File: src/rtl/incr_check_seq.sv
// Stream sequencer/checker for a word-increment datapath with pass/fail stats.
// Optional FIRST_FAIL_CAPTURE_EN adds first-failing-entry capture outputs.
module incr_check_seq #(
    parameter int W       = 16,
    parameter int CW      = 16,
    parameter int TIMEOUT = 64
) (
    input  logic          clk,
    input  logic          rst_n,
    input  logic          start,
    input  logic          in_valid,
    input  logic [W-1:0]  in_data,
    input  logic          in_last,
    output logic          in_ready,
    input  logic          exp_valid,
    input  logic [W-1:0]  exp_data,
    output logic          exp_ready,
    output logic          dp_req,
    output logic [W-1:0]  dp_din,
    input  logic          dp_ack,
    input  logic [W-1:0]  dp_dout,
    output logic          busy,
    output logic          done,
    output logic          test_fail,
    output logic          timeout,
    output logic [CW-1:0] pass_cnt,
    output logic [CW-1:0] fail_cnt
`ifdef FIRST_FAIL_CAPTURE_EN
    ,
    output logic [CW-1:0] ff_idx,
    output logic [W-1:0]  ff_exp,
    output logic [W-1:0]  ff_got,
    output logic          ff_vld
`endif
);

    localparam int TW = (TIMEOUT > 1) ? $clog2(TIMEOUT) : 1;

    typedef enum logic [2:0] {
        IDLE,
        FETCH,
        ISSUE,
        WAIT,
        EXPECT,
        DONE
    } state_t;

    state_t        state;
    state_t        state_n;
    logic          last_r;
    logic [TW-1:0] timer;
    logic [W-1:0]  result_r;
    logic          to_r;

    logic start_ok;
    logic in_hs;
    logic exp_hs;
    logic ack_hs;
    logic tmo_hit;
    logic match;

    assign busy     = (state != IDLE) && (state != DONE);
    assign start_ok = start && !busy;
    assign in_hs    = in_valid && in_ready;
    assign exp_hs   = exp_valid && exp_ready;
    assign ack_hs   = (state == WAIT) && dp_ack;
    assign tmo_hit  = (state == WAIT) && !dp_ack
                      && (timer == TW'(TIMEOUT - 1));
    assign match    = !to_r && (result_r == exp_data);

    always_ff @(posedge clk or negedge rst_n) begin
        if (!rst_n) begin
            state <= IDLE;
        end else begin
            state <= state_n;
        end
    end

    always_comb begin
        state_n   = state;
        in_ready  = 1'b0;
        exp_ready = 1'b0;
        dp_req    = 1'b0;
        unique case (state)
            IDLE, DONE: begin
                if (start) state_n = FETCH;
            end
            FETCH: begin
                in_ready = 1'b1;
                if (in_valid) state_n = ISSUE;
            end
            ISSUE: begin
                dp_req  = 1'b1;
                state_n = WAIT;
            end
            WAIT: begin
                if (dp_ack || tmo_hit) state_n = EXPECT;
            end
            EXPECT: begin
                exp_ready = 1'b1;
                if (exp_valid) state_n = last_r ? DONE : FETCH;
            end
            default: state_n = IDLE;
        endcase
    end

    // Operand and result capture; a timed-out entry reads back as zero.
    always_ff @(posedge clk or negedge rst_n) begin
        if (!rst_n) begin
            dp_din   <= '0;
            last_r   <= 1'b0;
            timer    <= '0;
            result_r <= '0;
            to_r     <= 1'b0;
        end else begin
            if (in_hs) begin
                dp_din <= in_data;
                last_r <= in_last;
            end
            if (state == ISSUE) begin
                timer <= '0;
            end else if ((state == WAIT) && !dp_ack && !tmo_hit) begin
                timer <= timer + 1'b1;
            end
            if (ack_hs) begin
                result_r <= dp_dout;
                to_r     <= 1'b0;
            end else if (tmo_hit) begin
                result_r <= '0;
                to_r     <= 1'b1;
            end
        end
    end

    always_ff @(posedge clk or negedge rst_n) begin
        if (!rst_n) begin
            pass_cnt  <= '0;
            fail_cnt  <= '0;
            test_fail <= 1'b0;
            timeout   <= 1'b0;
            done      <= 1'b0;
        end else begin
            if (start_ok) begin
                pass_cnt  <= '0;
                fail_cnt  <= '0;
                test_fail <= 1'b0;
                timeout   <= 1'b0;
                done      <= 1'b0;
            end
            if (tmo_hit) timeout <= 1'b1;
            if (exp_hs) begin
                if (match) begin
                    if (pass_cnt != '1) pass_cnt <= pass_cnt + 1'b1;
                end else begin
                    if (fail_cnt != '1) fail_cnt <= fail_cnt + 1'b1;
                    test_fail <= 1'b1;
                end
                if (last_r) done <= 1'b1;
            end
        end
    end

`ifdef FIRST_FAIL_CAPTURE_EN
    logic [CW-1:0] idx_r;

    always_ff @(posedge clk or negedge rst_n) begin
        if (!rst_n) begin
            idx_r  <= '0;
            ff_idx <= '0;
            ff_exp <= '0;
            ff_got <= '0;
            ff_vld <= 1'b0;
        end else begin
            if (start_ok) begin
                idx_r  <= '0;
                ff_idx <= '0;
                ff_exp <= '0;
                ff_got <= '0;
                ff_vld <= 1'b0;
            end
            if (exp_hs) begin
                idx_r <= idx_r + 1'b1;
                if (!match && !ff_vld) begin
                    ff_idx <= idx_r;
                    ff_exp <= exp_data;
                    ff_got <= result_r;
                    ff_vld <= 1'b1;
                end
            end
        end
    end
`endif

endmodule

File: config.mk
export PLATFORM = ihp-sg13g2
export DESIGN_NAME = incr_check_seq
export DESIGN_NICKNAME = d
export VERILOG_FILES = /design/src/rtl/incr_check_seq.sv
export SDC_FILE = /design/constraint.sdc
export NUM_CORES = 1
export LEC_CHECK = 0
export BUFFER_PORTS_ARGS = -buffer_cell sg13g2_buf_2
export CAP_MARGIN = 10
export CORE_UTILIZATION = 35
export CTS_CLUSTER_SIZE = 7
export DETAILED_ROUTE_END_ITERATION = 8
export PLACE_DENSITY = 0.55
export SLEW_MARGIN = 20
export SYNTH_ARGS = -nofsm -noshare
export SYNTH_HDL_FRONTEND = slang
export SYNTH_SLANG_ARGS = --single-unit
export TNS_END_PERCENT = 30
File: constraint.sdc
create_clock -name clk -period 1.8 [get_ports clk]
set_input_delay 0.09 -clock clk [delete_from_list [all_inputs] [get_ports clk]]
set_output_delay 0.09 -clock clk [all_outputs]
set_load 0.1 [all_outputs]
File: ihp-sg13g2_excerpts/config.mk
# Excerpt of ihp-sg13g2/config.mk
# The design's config.mk overrides what is set with ?=.
export DONT_USE_CELLS += \
sg13g2_lgcp_1 \
sg13g2_sighold \
sg13g2_slgcp_1 \
sg13g2_dfrbp_2
export MIN_ROUTING_LAYER    ?= Metal2
export MAX_ROUTING_LAYER    ?= Metal5
File: ihp-sg13g2_excerpts/tech.lef
# Excerpt of ihp-sg13g2/lef/sg13g2_tech.lef
LAYER Metal2
  TYPE ROUTING ;
  DIRECTION VERTICAL ;
  PITCH 0.48 ;
  WIDTH 0.20 ;
END Metal2
LAYER Metal3
  TYPE ROUTING ;
  DIRECTION HORIZONTAL ;
  PITCH 0.42 ;
  WIDTH 0.20 ;
END Metal3
LAYER Metal4
  TYPE ROUTING ;
  DIRECTION VERTICAL ;
  PITCH 0.48 ;
  WIDTH 0.20 ;
END Metal4
LAYER Metal5
  TYPE ROUTING ;
  DIRECTION HORIZONTAL ;
  PITCH 0.42 ;
  WIDTH 0.20 ;
END Metal5
# Excerpt of ihp-sg13g2/lef/sg13g2_stdcell.lef
SITE CoreSite
  CLASS CORE ;
  SIZE 0.48 BY 3.78 ;
END CoreSite
File: ihp-sg13g2_excerpts/setRC.tcl
# Excerpt of ihp-sg13g2/setRC.tcl
# kohm/um and pF/um, for estimates until the routed wires are extracted.
set_layer_rc -layer Metal2 -resistance 2.53519E-03 -capacitance 1.69121E-04
set_layer_rc -layer Metal3 -resistance 1.54329E-03 -capacitance 1.82832E-04
set_layer_rc -layer Metal4 -resistance 6.31424E-04 -capacitance 1.66454E-04
set_layer_rc -layer Metal5 -resistance 6.84051E-04 -capacitance 8.57431E-05
set_wire_rc -signal -resistance 2.07259E-03 -capacitance 1.73072E-04
set_wire_rc -clock -resistance 2.48603E-03 -capacitance 1.44812E-04
File: ihp-sg13g2_excerpts/cells.lib
/* An excerpt, not the whole library; the values are those that the flow read. It holds, for a
   selection of cell families, the type with the most instances after synthesis of the first run.
   Some cells of the worst setup path after synthesis of the first run are included. Delay tables
   are given for some arcs of that path, cut to the rows and columns near its slews and loads. Where
   several tables fit an arc's edges, the slowest sets its delay; tables that set no delay on this
   path are left out. Everything else is left out. */
/* ihp-sg13g2/lib/sg13g2_stdcell_typ_1p20V_25C.lib */
library (sg13g2_stdcell_typ_1p20V_25C) {
  delay_model : table_lookup;
  capacitive_load_unit (1,pf);
  leakage_power_unit : "1pW";
  time_unit : "1ns";
  voltage_unit : "1V";
  input_threshold_pct_fall : 50;
  input_threshold_pct_rise : 50;
  nom_temperature : 25;
  nom_voltage : 1.2;
  output_threshold_pct_fall : 50;
  output_threshold_pct_rise : 50;
  slew_lower_threshold_pct_fall : 20;
  slew_lower_threshold_pct_rise : 20;
  slew_upper_threshold_pct_fall : 80;
  slew_upper_threshold_pct_rise : 80;
  operating_conditions (sg13g2_stdcell_typ_1p20V_25C) {
    process : 1;
    temperature : 25;
    voltage : 1.2;
  }
  lu_table_template (TIMING_DELAY_7x7ds1) {
    variable_1 : input_net_transition;
    variable_2 : total_output_net_capacitance;
  }
  cell (sg13g2_and2_1) {
    area : 9.072;
    pin (X) {
      direction : "output";
      function : "(A*B)";
      timing () {
        related_pin : "B";
        timing_sense : positive_unate;
        timing_type : combinational;
        cell_rise (TIMING_DELAY_7x7ds1) {
          index_1 ("1.263, 2.5074");
          index_2 ("0.001, 0.0234");
          values ( \
            "0.249501, 0.343695", \
            "0.321032, 0.436225" \
          );
        }
      }
    }
    pin (A) {
      direction : "input";
      capacitance : 0.00254256;
    }
    pin (B) {
      direction : "input";
      capacitance : 0.00253612;
    }
  }
  cell (sg13g2_buf_2) {
    area : 9.072;
    pin (X) {
      direction : "output";
      function : "A";
      timing () {
        related_pin : "A";
        timing_sense : positive_unate;
        timing_type : combinational;
        cell_rise (TIMING_DELAY_7x7ds1) {
          index_1 ("0.0186, 0.0966");
          index_2 ("0.001, 0.0468, 0.078, 0.1296");
          values ( \
            "0.0560683, 0.126202, 0.169967, 0.241918", \
            "0.0935084, 0.164723, 0.20844, 0.280341" \
          );
        }
      }
    }
    pin (A) {
      direction : "input";
      capacitance : 0.00261926;
    }
  }
  cell (sg13g2_dfrbpq_1) {
    area : 48.9888;
    cell_leakage_power : 510.516;
    pin (Q) {
      direction : "output";
      function : "IQ";
      timing () {
        related_pin : "CLK";
        timing_sense : non_unate;
        timing_type : rising_edge;
        cell_rise (TIMING_DELAY_7x7ds1) {
          index_1 ("0.0186, 0.0966");
          index_2 ("0.001, 0.0234, 0.039");
          values ( \
            "0.156312, 0.221556, 0.264872", \
            "0.193883, 0.259702, 0.303134" \
          );
        }
      }
    }
    pin (CLK) {
      direction : "input";
      capacitance : 0.00276968;
    }
    pin (D) {
      direction : "input";
      capacitance : 0.00141962;
    }
    pin (RESET_B) {
      direction : "input";
      capacitance : 0.00508666;
    }
    ff (IQ,IQN) {
      clear : "RESET_B'";
      clocked_on : "CLK";
      next_state : "D";
    }
  }
  cell (sg13g2_inv_1) {
    area : 5.4432;
    pin (Y) {
      direction : "output";
      function : "!(A)";
      timing () {
        related_pin : "A";
        timing_sense : negative_unate;
        timing_type : combinational;
        cell_fall (TIMING_DELAY_7x7ds1) {
          index_1 ("0.0186, 0.0966");
          index_2 ("0.001, 0.0234");
          values ( \
            "0.0198838, 0.0721482", \
            "0.0396842, 0.11785" \
          );
        }
      }
    }
    pin (A) {
      direction : "input";
      capacitance : 0.00286745;
    }
  }
  cell (sg13g2_mux2_1) {
    area : 18.144;
    pin (X) {
      direction : "output";
      function : "(!S*A0)+(S*A1)";
      timing () {
        related_pin : "S";
        timing_sense : negative_unate;
        timing_type : combinational;
        when : "(A0 * !A1)";
        cell_fall (TIMING_DELAY_7x7ds1) {
          index_1 ("0.0186, 0.0966, 0.174");
          index_2 ("0.001, 0.0234");
          values ( \
            "0.138607, 0.204684", \
            "0.171992, 0.237997", \
            "0.193266, 0.259153" \
          );
        }
      }
    }
    pin (A0) {
      direction : "input";
      capacitance : 0.00278055;
    }
    pin (A1) {
      direction : "input";
      capacitance : 0.00288461;
    }
    pin (S) {
      direction : "input";
      capacitance : 0.00505031;
    }
  }
  cell (sg13g2_nand2_1) {
    area : 7.2576;
    cell_leakage_power : 81.2456;
    pin (Y) {
      direction : "output";
      function : "!(A*B)";
    }
    pin (A) {
      direction : "input";
      capacitance : 0.00288593;
    }
    pin (B) {
      direction : "input";
      capacitance : 0.00297812;
    }
  }
  cell (sg13g2_o21ai_1) {
    area : 9.072;
    cell_leakage_power : 126.64;
    pin (Y) {
      direction : "output";
      function : "!((A1+A2)*B1)";
    }
    pin (A1) {
      direction : "input";
      capacitance : 0.00337155;
    }
    pin (A2) {
      direction : "input";
      capacitance : 0.0033406;
    }
    pin (B1) {
      direction : "input";
      capacitance : 0.00320963;
    }
  }
}
==> Word level (Yosys, flattened, before mapping) <==
Cells that the tools add are included.
{ "totals": {"regBits": 78, "inputBits": 55, "output_inout_bits": 55, "word_cells": 80} }
{ "op_classes": {"addsub": 3, "n_eq_ne": 14, "muxes": 31, "n_reduce_logical": 21} }
{ "op_table": {"columns": ["operator", "count"], "rows": [
  ["two-way mux 16 bit", 10],
  ["adder 16 x 1 -> 16 bit (second input constant)", 2],
  ["inequality test 16 bit (second input constant)", 2],
  ["== test 16 bit", 1],
  ["two-way mux 3 bit", 5],
  ["case mux 3 bit (5 select lines)", 1],
  ["two-way mux 1 bit", 13],
  ["two-way mux 6 bit", 2],
  ["logical AND 1 bit", 9],
  ["adder 6 x 1 -> 6 bit (second input constant)", 1],
  ["== test 3 x 2 -> 1 bit (second input constant)", 2],
  ["== test 3 bit (second input constant)", 2],
  ["== test 6 bit (second input constant)", 1],
  ["inequality test 2 bit (second input constant)", 3],
  ["nonzero test 2 bit", 3],
  ["logical NOT 1 bit", 4],
  ["AND reduction 4 bit", 1],
  ["== test 3 x 1 -> 1 bit (second input constant)", 1],
  ["logical NOT 3 bit", 1],
  ["inequality test 3 bit (second input constant)", 1],
  ["nonzero test 3 bit", 1],
  ["inequality test 2 x 1 -> 1 bit (second input constant)", 1],
  ["OR reduction 2 bit", 1],
  ["logical OR 1 bit", 1]
]} }

==> Depth between registers and ports, before layout <==
Gate-level depths: netlist of the first run.
{ "depth": {"depth_word": 8, "depth_mapped": 9, "ltp_nobuf": 6} }

==> Worst setup path after synthesis of the first run <==
Ideal clock, no wire load.
{ "synth_timing": {"path_type": "register to register", "start": "register state[0]", "end": "register dp_din[10]", "arrival_time_ns": 2.025, "t_required_ns": 1.674, "path_slack_ns": -0.351, "path_stages_with_launch": 8, "path_buffers": 3, "synth_period_minus_slack_ns": 2.151, "cell_sequence": "dfrbpq_1 buf_2 inv_1 nor3_1 and2_1 buf_2 buf_2 mux2_1"} }
{ "synth_between": {"elab_chain_cells": 3} }
{ "synth_lines": {"columns": ["element", "line_no", "source"], "rows": [
  ["from (decl)", "48", "state_t state;"],
  ["from (signal assigned)", "75", "state <= state_n;"],
  ["== test 3 x 1 -> 1 bit", "84", "unique case (state)"],
  ["two-way mux 1 bit", "84", null],
  ["named net in_ready", "14", "output logic in_ready,"],
  ["logical AND 1 bit", "64", "assign in_hs = in_valid && in_ready;"],
  ["to (signal assigned)", "117", "dp_din <= in_data;"],
  ["to (decl)", "19", "output logic [W-1:0] dp_din,"]
]} }
The timed path passes the listed nets, and every way through them passes these cells.
A chain may end at the register's enable or synchronous reset.

==> Worst setup path after layout of the first run <==
{ "layout_timing": {"start": "register state[0]", "end": "register fail_cnt[3]"} }
{ "layout_between": {"elab_chain_cells": 8, "word_cells_on_any_way": 12} }
{ "layout_lines": {"columns": ["element", "line_no", "source"], "rows": [
  ["inequality test 3 bit / nonzero test 3 bit (equally long branches)", "62", "assign busy = (state != IDLE) && (state != DONE);"],
  ["logical AND 1 bit", "62", null],
  ["logical NOT 1 bit", "63", "assign start_ok = start && !busy;"],
  ["logical AND 1 bit", "63", null],
  ["two-way mux 16 bit", "143", "if (start_ok) begin"],
  ["two-way mux 16 bit", "155", "if (fail_cnt != '1) fail_cnt <= fail_cnt + 1'b1;"],
  ["two-way mux 16 bit", "152", "if (match) begin"],
  ["two-way mux 16 bit *", "151", "if (exp_hs) begin"],
  ["to (signal assigned)", "155", null],
  ["to (decl)", "27", "output logic [CW-1:0] fail_cnt"]
]} }
Every way passes the cells marked *; elsewhere a longest branch is shown, timed or not.

==> Use of the excerpt's cells after synthesis of the first run <==
{ "synth_cells_by_type": {"columns": ["cell", "count", "total_area_um2"], "rows": [
  ["dfrbpq_1", 78, 3821.1],
  ["nand2_1", 47, 341.1],
  ["o21ai_1", 28, 254.0],
  ["mux2_1", 23, 417.3],
  ["inv_1", 21, 114.3],
  ["and2_1", 15, 136.1],
  ["buf_2", 8, 72.6],
  ["types not in the excerpt (26)", 178, 1945.0],
  ["total", 398, 7101.5]
]} }

==> Slew, load and delay along the worst setup path after synthesis of the first run <==
Ideal clock, no wire load.
{ "synth_launch": {"path_type": "register to register", "launch_clock_arrival_ns": 0.0000} }
{ "synth_arcs": {"columns": ["cell", "pins", "edges", "in_slew_ns", "load_pF", "arc_delay_ns", "t_out_ns"], "rows": [
  ["dfrbpq_1", "CLK->Q", "rise->rise", 0.0000, 0.0027, 0.1522, 0.1522],
  ["buf_2", "A->X", "rise->rise", 0.0235, 0.0329, 0.1073, 0.2595],
  ["inv_1", "A->Y", "rise->fall", 0.0771, 0.0057, 0.0497, 0.3092],
  ["nor3_1", "C->Y", "fall->rise", 0.0348, 0.1056, 0.9811, 1.2902],
  ["and2_1", "B->X", "rise->rise", 1.3139, 0.0027, 0.2595, 1.5497],
  ["buf_2", "A->X", "rise->rise", 0.0557, 0.0383, 0.1315, 1.6812],
  ["buf_2", "A->X", "rise->rise", 0.0881, 0.0510, 0.1664, 1.8475],
  ["mux2_1", "S->X", "rise->fall", 0.1128, 0.0014, 0.1777, 2.0252]
]} }
{ "synth_path_end": {"arrival_time_ns": 2.0252, "t_required_ns": 1.6740, "path_slack_ns": -0.3512} }

==> qor.csv, run 1 <==
metric,value,unit
status,"complete, but fails checks",
violations,max-fanout violations,
worstPathCellList,nor2_2 > nand3_1 > a21oi_1 > buf_1 > nand4_1 > a221oi_1,
reg2reg_to,fail_cnt[3]$_DFF_PN0_,
htree_levels,4,
crit_fanout,8,
die_h,177,um
fmax,0.645,GHz
clk_latency,0.30,ns
critical_path_class,register to register,
ctsResizeCount,0,
synthTopCellsByArea,"dfrbpq_1 (54%), mux2_1 (5.9%), nand2_1 (4.8%), xor2_1 (3.9%), o21ai_1 (3.6%)",
path_clk_slew,0.03,ns
syn_area,0.00710,mm2
tapCellCount,0,
synth.net_count,453,
hpwl,11900,um
area_growth,34.7,%
core-area,0.0199,mm2
ys_seq_elements,78,
r2r_start,state[0]$_DFFE_PN0P_,
multi_input_area,0.00300,mm2
cp.required,1.95,ns
setup-violations-final,0,
yosys_warnings,1,
cts_tree,done,
dp_slack,0.118,ns
grt_max_degree,17,
tightest_slew,0.351,ns
num_rows,37,
routed_wl,15800,um
reg2reg_slack,0.25,ns
num_io_pins,110,
min_period_over_period,0.862,
hold_class,primary input to async pin,
final_cells,576,
powerDensity,742,mW/mm2
yosysTopAreaCellShare,0.538,
root_buffer,buf_8,
slowest_delay,0.30,ns
worst_slack,0.249,ns
r2r_cells,6,
fillers,1176,
antenna_cells,0,
synth_top_area_cell,dfrbpq_1,
drtAntennaViolNets,0,
stdcell_area,0.00957,mm2
cp_data_arrival_time,1.70,ns
power,7.10,mW
ir_drop,7.16,mV
relSlewSlack,0.860,
rsz0062_at_grt,false,
syn_inst,398,
grt_overflow,0,
synth-seq-area-share,0.538,
gp_congestion,0.521,
tns,0,ns
drc,0,
end_kind,register,
cts_buffers,17,
cts.sinks,78,
drv_fanout,1,
wl_per_cell,27.4,um
cap_violations,0,
grt_usage,0.0702,
regArea,0.00382,mm2
min_period,1.55,ns
drive_gt1_frac,0.241,
viasPerCell,5.93,
ys_types,33,
final_max_slew_viol_count,0,
placed_cell_area,0.00824,mm2
drt_iter0_drc,165,
clock_skew,0.00597,ns
avgSynthCellArea,17.8,um2
antenna_found_initial,0,
critPathLaunchType,register,
cp_slowest_cell,a21oi_1,
p_leak,705,nW
numPortBuffers,109,
final_nets,631,
dieArea,0.0315,mm2
initial_core_util,0.357,
firstDrtPassIters,4,
die_x,177,um
grt_pass1_wl,24600,um
place_inst,523,
hold_viol_final,0,
via_count,3416,
first_global_vias,3597,
clockBufferDepth,2,
-- metal layers --
| layer | wire length [um] | track usage | vias to the layer above |
|---|---|---|---|
| Metal2 | 9030 | 0.183 | 1535 |
| Metal5 | 0 | 0 | - |
| Metal3 | 6620 | 0.106 | 43 |
| Metal1 | - | - | 1838 |
| Metal4 | 159 | 0 | 0 |
-- cell usage after synthesis --
library cell,count
o21ai_1,28
nand2b_1,1
xnor2_1,2
nand3_1,16
a21oi_1,20
dfrbpq_1,78
nand3b_1,3
a22oi_1,1
nor2_2,1
nor2_1,18
and3_1,9
or3_1,1
nor2b_1,2
and4_1,15
nand2_1,47
nor3_1,21
and4_2,1
nor4_2,1
and2_1,15
a21oi_2,1
buf_1,12
inv_1,21
and2_2,1
or2_1,2
buf_4,1
buf_2,8
nor3_2,1
nor4_1,5
nand4_1,11
mux2_1,23
xor2_1,19
a221oi_1,12
a21o_1,1
-- power by group --
part           internal (mW)  total, mW  switching [mW]
combinational          0.636       2.05            1.41
sequential              2.96       3.15           0.186
clock                   1.33       1.90           0.569
-- logic make-up after synthesis --
logic type,share of synthesized area
AOI/OAI and AO/OA,0.0912
buffers and inverters,0.0406
muxes,0.0588
and+or+nand+nor,0.228
xor gates and xnor gates,0.0429
DFF,0.538
-- worst max-delay path by stage --
| stage | startpoint | endpoint | slack, ns |
|---|---|---|---|
| after floorplan | state[1]$_DFFE_PN0P_ | state[1]$_DFFE_PN0P_ | -0.03 |
| after global placement | result_r[12]$_DFFE_PN0P_ | pass_cnt[12]$_DFF_PN0_ | 0.19 |
| after global routing | state[0]$_DFFE_PN0P_ | fail_cnt[3]$_DFF_PN0_ | 0.06 |
| after detailed placement | result_r[12]$_DFFE_PN0P_ | pass_cnt[3]$_DFF_PN0_ | 0.12 |
| final | state[0]$_DFFE_PN0P_ | fail_cnt[3]$_DFF_PN0_ | 0.25 |
| after CTS | result_r[12]$_DFFE_PN0P_ | pass_cnt[3]$_DFF_PN0_ | 0.11 |
-- cell type report --
| class | instances | share of cell area |
|---|---|---|
| clock buffers | 17 | 0.0783 |
| clock inverters | 2 | 0.00114 |
| inverters | 21 | 0.0119 |
| multi-input cells | 278 | 0.313 |
| flip-flops and latches | 78 | 0.399 |
| repair buffers | 180 | 0.196 |
-- critical path: cells and delay by family, from the launching register on --
family          cells  cell delay (ns)
compound gates      2             0.44
flops               1             0.26
simple gates        3             0.50
buf+inv             1             0.21
-- cell usage in the layout (no fill, tap or decap), types with 18 or more instances in the layout --
master / count
dlygate4sd3_1: 33
xor2_1: 19
o21ai_1: 28
buf_2: 111
a21oi_1: 20
nor3_1: 20
nor2_1: 18
dfrbpq_1: 78
nand2_1: 47
buf_1: 32
mux2_1: 23
inv_1: 23
-- registers in the layout, summed over array words and instances, names as in the netlist --
| signal | flops |
|---|---|
| result_r | 16 |
| to_r | 1 |
| pass_cnt | 16 |
| last_r | 1 |
| timeout | 1 |
| done | 1 |
| fail_cnt | 16 |
| timer | 6 |
| test_fail | 1 |
| dp_din | 16 |
| state | 3 |
-- repair_timing --
item	CTS	global route
setup endpoints to repair	0	9
setup buffers	0	1
hold buffers	33	0
hold endpoints to repair	33	0
-- per-stage QoR --
stage	hold WS (ns)	util
after floorplan	0.186	-
after global placement	0.250	0.415
after detailed placement	0.255	0.415
after CTS	0.0466	0.480
after global routing	0.0356	0.481
final	0.0408	0.481
Power figures use the tool's default switching activity.
==> inputs of run 2 (changes only) <==
- PLACE_DENSITY: 0.55 -> 0.63
- RECOVER_POWER: unset -> 100
- clock period: 1.8 -> 1.3 ns (I/O delays scaled with it)
==> run 2 against run 1 <==
Compared with the run above:
- the run still ends with max-fanout violations unresolved
- fmax grew 20%
- critical path type unchanged
- flip-flop and latch count is the same
- count of clock-buffer cells in the layout is the same
- clock skew grew 0.00058 ns
==> qor.csv, run 2 (synthesis results as in run 1) <==
metric,value,unit,change
reg2reg_slack,0.01,ns,-0.24 ns
min_from,dp_ack,,
antenna_cells,0,,unchanged
crit_fanout,7,,-1
routed_wl,16900,um,+6.9%
slowest_delay,0.18,ns,-0.12 ns
r2r_start,result_r[12]$_DFFE_PN0P_,,
setup-violations-final,0,,unchanged
fmax,0.777,GHz,+20%
hpwl,13000,um,+9.0%
drt_iter0_drc,206,,+25%
viasPerCell,5.79,,-2.3%
status,"complete, but fails checks",,
final_max_slew_viol_count,0,,unchanged
end_kind,register,,
antenna_found_initial,0,,unchanged
reg2reg_to,pass_cnt[14]$_DFF_PN0_,,
drc,0,,unchanged
min_period,1.29,ns,-0.263 ns
final_common_cell,buf_1,,
initial_core_util,0.357,,unchanged
first_global_vias,3930,,+9.3%
cts_buffers,17,,unchanged
relSlewSlack,0.821,,-0.0389
ir_drop,10.3,mV,+44%
drv_fanout,1,,unchanged
drtAntennaViolNets,0,,unchanged
wl_per_cell,25.8,um,-6.0%
p_leak,666,nW,-5.6%
grt_usage,0.0735,,+0.00337
drive_gt1_frac,0.198,,-0.0428
r2r_cells,8,,+2
grt_pass1_wl,26000,um,+5.9%
path_clk_slew,0.03,ns,about the same
cp.required,1.47,ns,-0.48 ns
die_h,177,um,unchanged
die_x,177,um,unchanged
grt_max_degree,17,,unchanged
hold_class,primary input to register,,
via_count,3794,,+11%
cap_violations,0,,unchanged
worstPathCellList,xor2_1 > nor4_2 > nand3_1 > nor3_2 > buf_8 > buf_1 > and4_1 > o21ai_1,,
hold_viol_final,0,,unchanged
grt_overflow,0,,unchanged
rsz0062_at_grt,true,,
critPathLaunchType,register,,
clockBufferDepth,2,,unchanged
clock_skew,0.00655,ns,+0.000580 ns
dieArea,0.0315,mm2,unchanged
violations,max-fanout violations,,
cp_top_family,simple AND/OR/NAND/NOR gates,,
layout.cells.most_common_list,"buf_1 (147), dfrbpq_1 (70), buf_2 (66)",,
core-area,0.0199,mm2,unchanged
min_period_over_period,0.990,,+0.129
root_buffer,buf_8,,
firstDrtPassIters,4,,unchanged
critical_path_class,register to register,,
hold-worst-slack,0.0584,ns,+0.0176 ns
path_buf_inv,2,,+1
power,10.1,mW,+43%
numPortBuffers,109,,unchanged
tightest_slew,0.448,ns,+0.0975 ns
tapCellCount,0,,unchanged
gp_congestion,0.567,,+8.8%
hold_end,timer[5]$_DFFE_PN0P_,,
cts.sinks,78,,unchanged
final_nets,710,,+13%
clk_latency,0.29,ns,about the same
cts_tree,done,,
area_growth,45.3,%,
cp_slowest_cell,dfrbpq_2,,
worstHoldPathCells,4,,
num_io_pins,110,,unchanged
num_rows,37,,unchanged
cp_data_arrival_time,1.46,ns,-0.24 ns
powerDensity,980,mW/mm2,+32%
htree_levels,4,,unchanged
-- run 2: changes by cell type in the layout (fill, tap and decap cells not counted), moves of 2 or more --
cell	previous run	this run
dfrbpq_2	0	8
nor4_1	5	1
buf_2	111	66
inv_1	23	21
nor3_2	2	11
buf_4	0	6
nor4_2	1	5
buf_8	5	7
dfrbpq_1	78	70
nor3_1	20	11
buf_1	32	147
-- run 2: final cells by class --
cell class / instances / area (um2)
inverters: 21 / 122
clock buffers: 17 / 749
clock inverters: 2 / 10.9
multi-input cells: 278 / 3120
repair buffers: 259 / 2480
flip-flops and latches: 78 / 3840
fillers: 1155 / 9550
-- run 2: power breakdown --
group | switching (mW) | internal (mW)
clock | 0.782 | 1.84
combinational | 2.10 | 1.03
sequential | 0.240 | 4.12
total | 3.12 | 6.99
-- run 2: per-stage QoR --
step                std cells  TNS, ns  area [um2]   util  worst slack [ns]
global placement          589   -0.263        8870  0.446           -0.0505
floorplan                 398   -10.33        7190      -            -0.408
detailed placement        589    -1.15        8870  0.446           -0.0968
global route              655   -0.623       10300  0.519           -0.0661
CTS                       645        0       10300  0.518           0.00110
finish                    655        0       10300  0.519            0.0124
-- run 2: how the worst max path moves through the flow --
stage / slack [ns] / cells after the start / end / from
after floorplan: -0.41 / 7 / pass_cnt[3]$_DFF_PN0_ / pass_cnt[0]$_DFF_PN0_
after global placement: -0.05 / 9 / pass_cnt[14]$_DFF_PN0_ / result_r[9]$_DFFE_PN0P_
after detailed placement: -0.1 / 8 / pass_cnt[14]$_DFF_PN0_ / result_r[3]$_DFFE_PN0P_
after CTS: 0.001 / 8 / pass_cnt[14]$_DFF_PN0_ / result_r[12]$_DFFE_PN0P_
after global routing: -0.07 / 8 / pass_cnt[11]$_DFF_PN0_ / result_r[12]$_DFFE_PN0P_
final: 0.01 / 8 / pass_cnt[14]$_DFF_PN0_ / result_r[12]$_DFFE_PN0P_
-- run 2: worst reg2reg max path, stage by stage (launching register included) --
cell      delay, ns
dfrbpq_2       0.18
xor2_1         0.10
nor4_2         0.17
nand3_1        0.16
nor3_2         0.12
buf_8          0.12
buf_1          0.11
and4_1         0.17
o21ai_1        0.05
-- run 2: timing repair --
item                                    in CTS  in global routing
hold buffers                                33                  0
endpoints found under the hold margin       33                  0
setup buffers                                5                 10
resized for setup                           10                 24
endpoints found under the setup margin      27                 66
pin swaps                                    9                 26
-- run 2: per-layer routing --
| metal | up-vias | routed length, um | track usage |
|---|---|---|---|
| Metal2 | 1732 | 9210 | 0.183 |
| Metal5 | - | 7 | 0 |
| Metal3 | 68 | 7420 | 0.118 |
| Metal1 | 1992 | - | - |
| Metal4 | 2 | 261 | 0 |
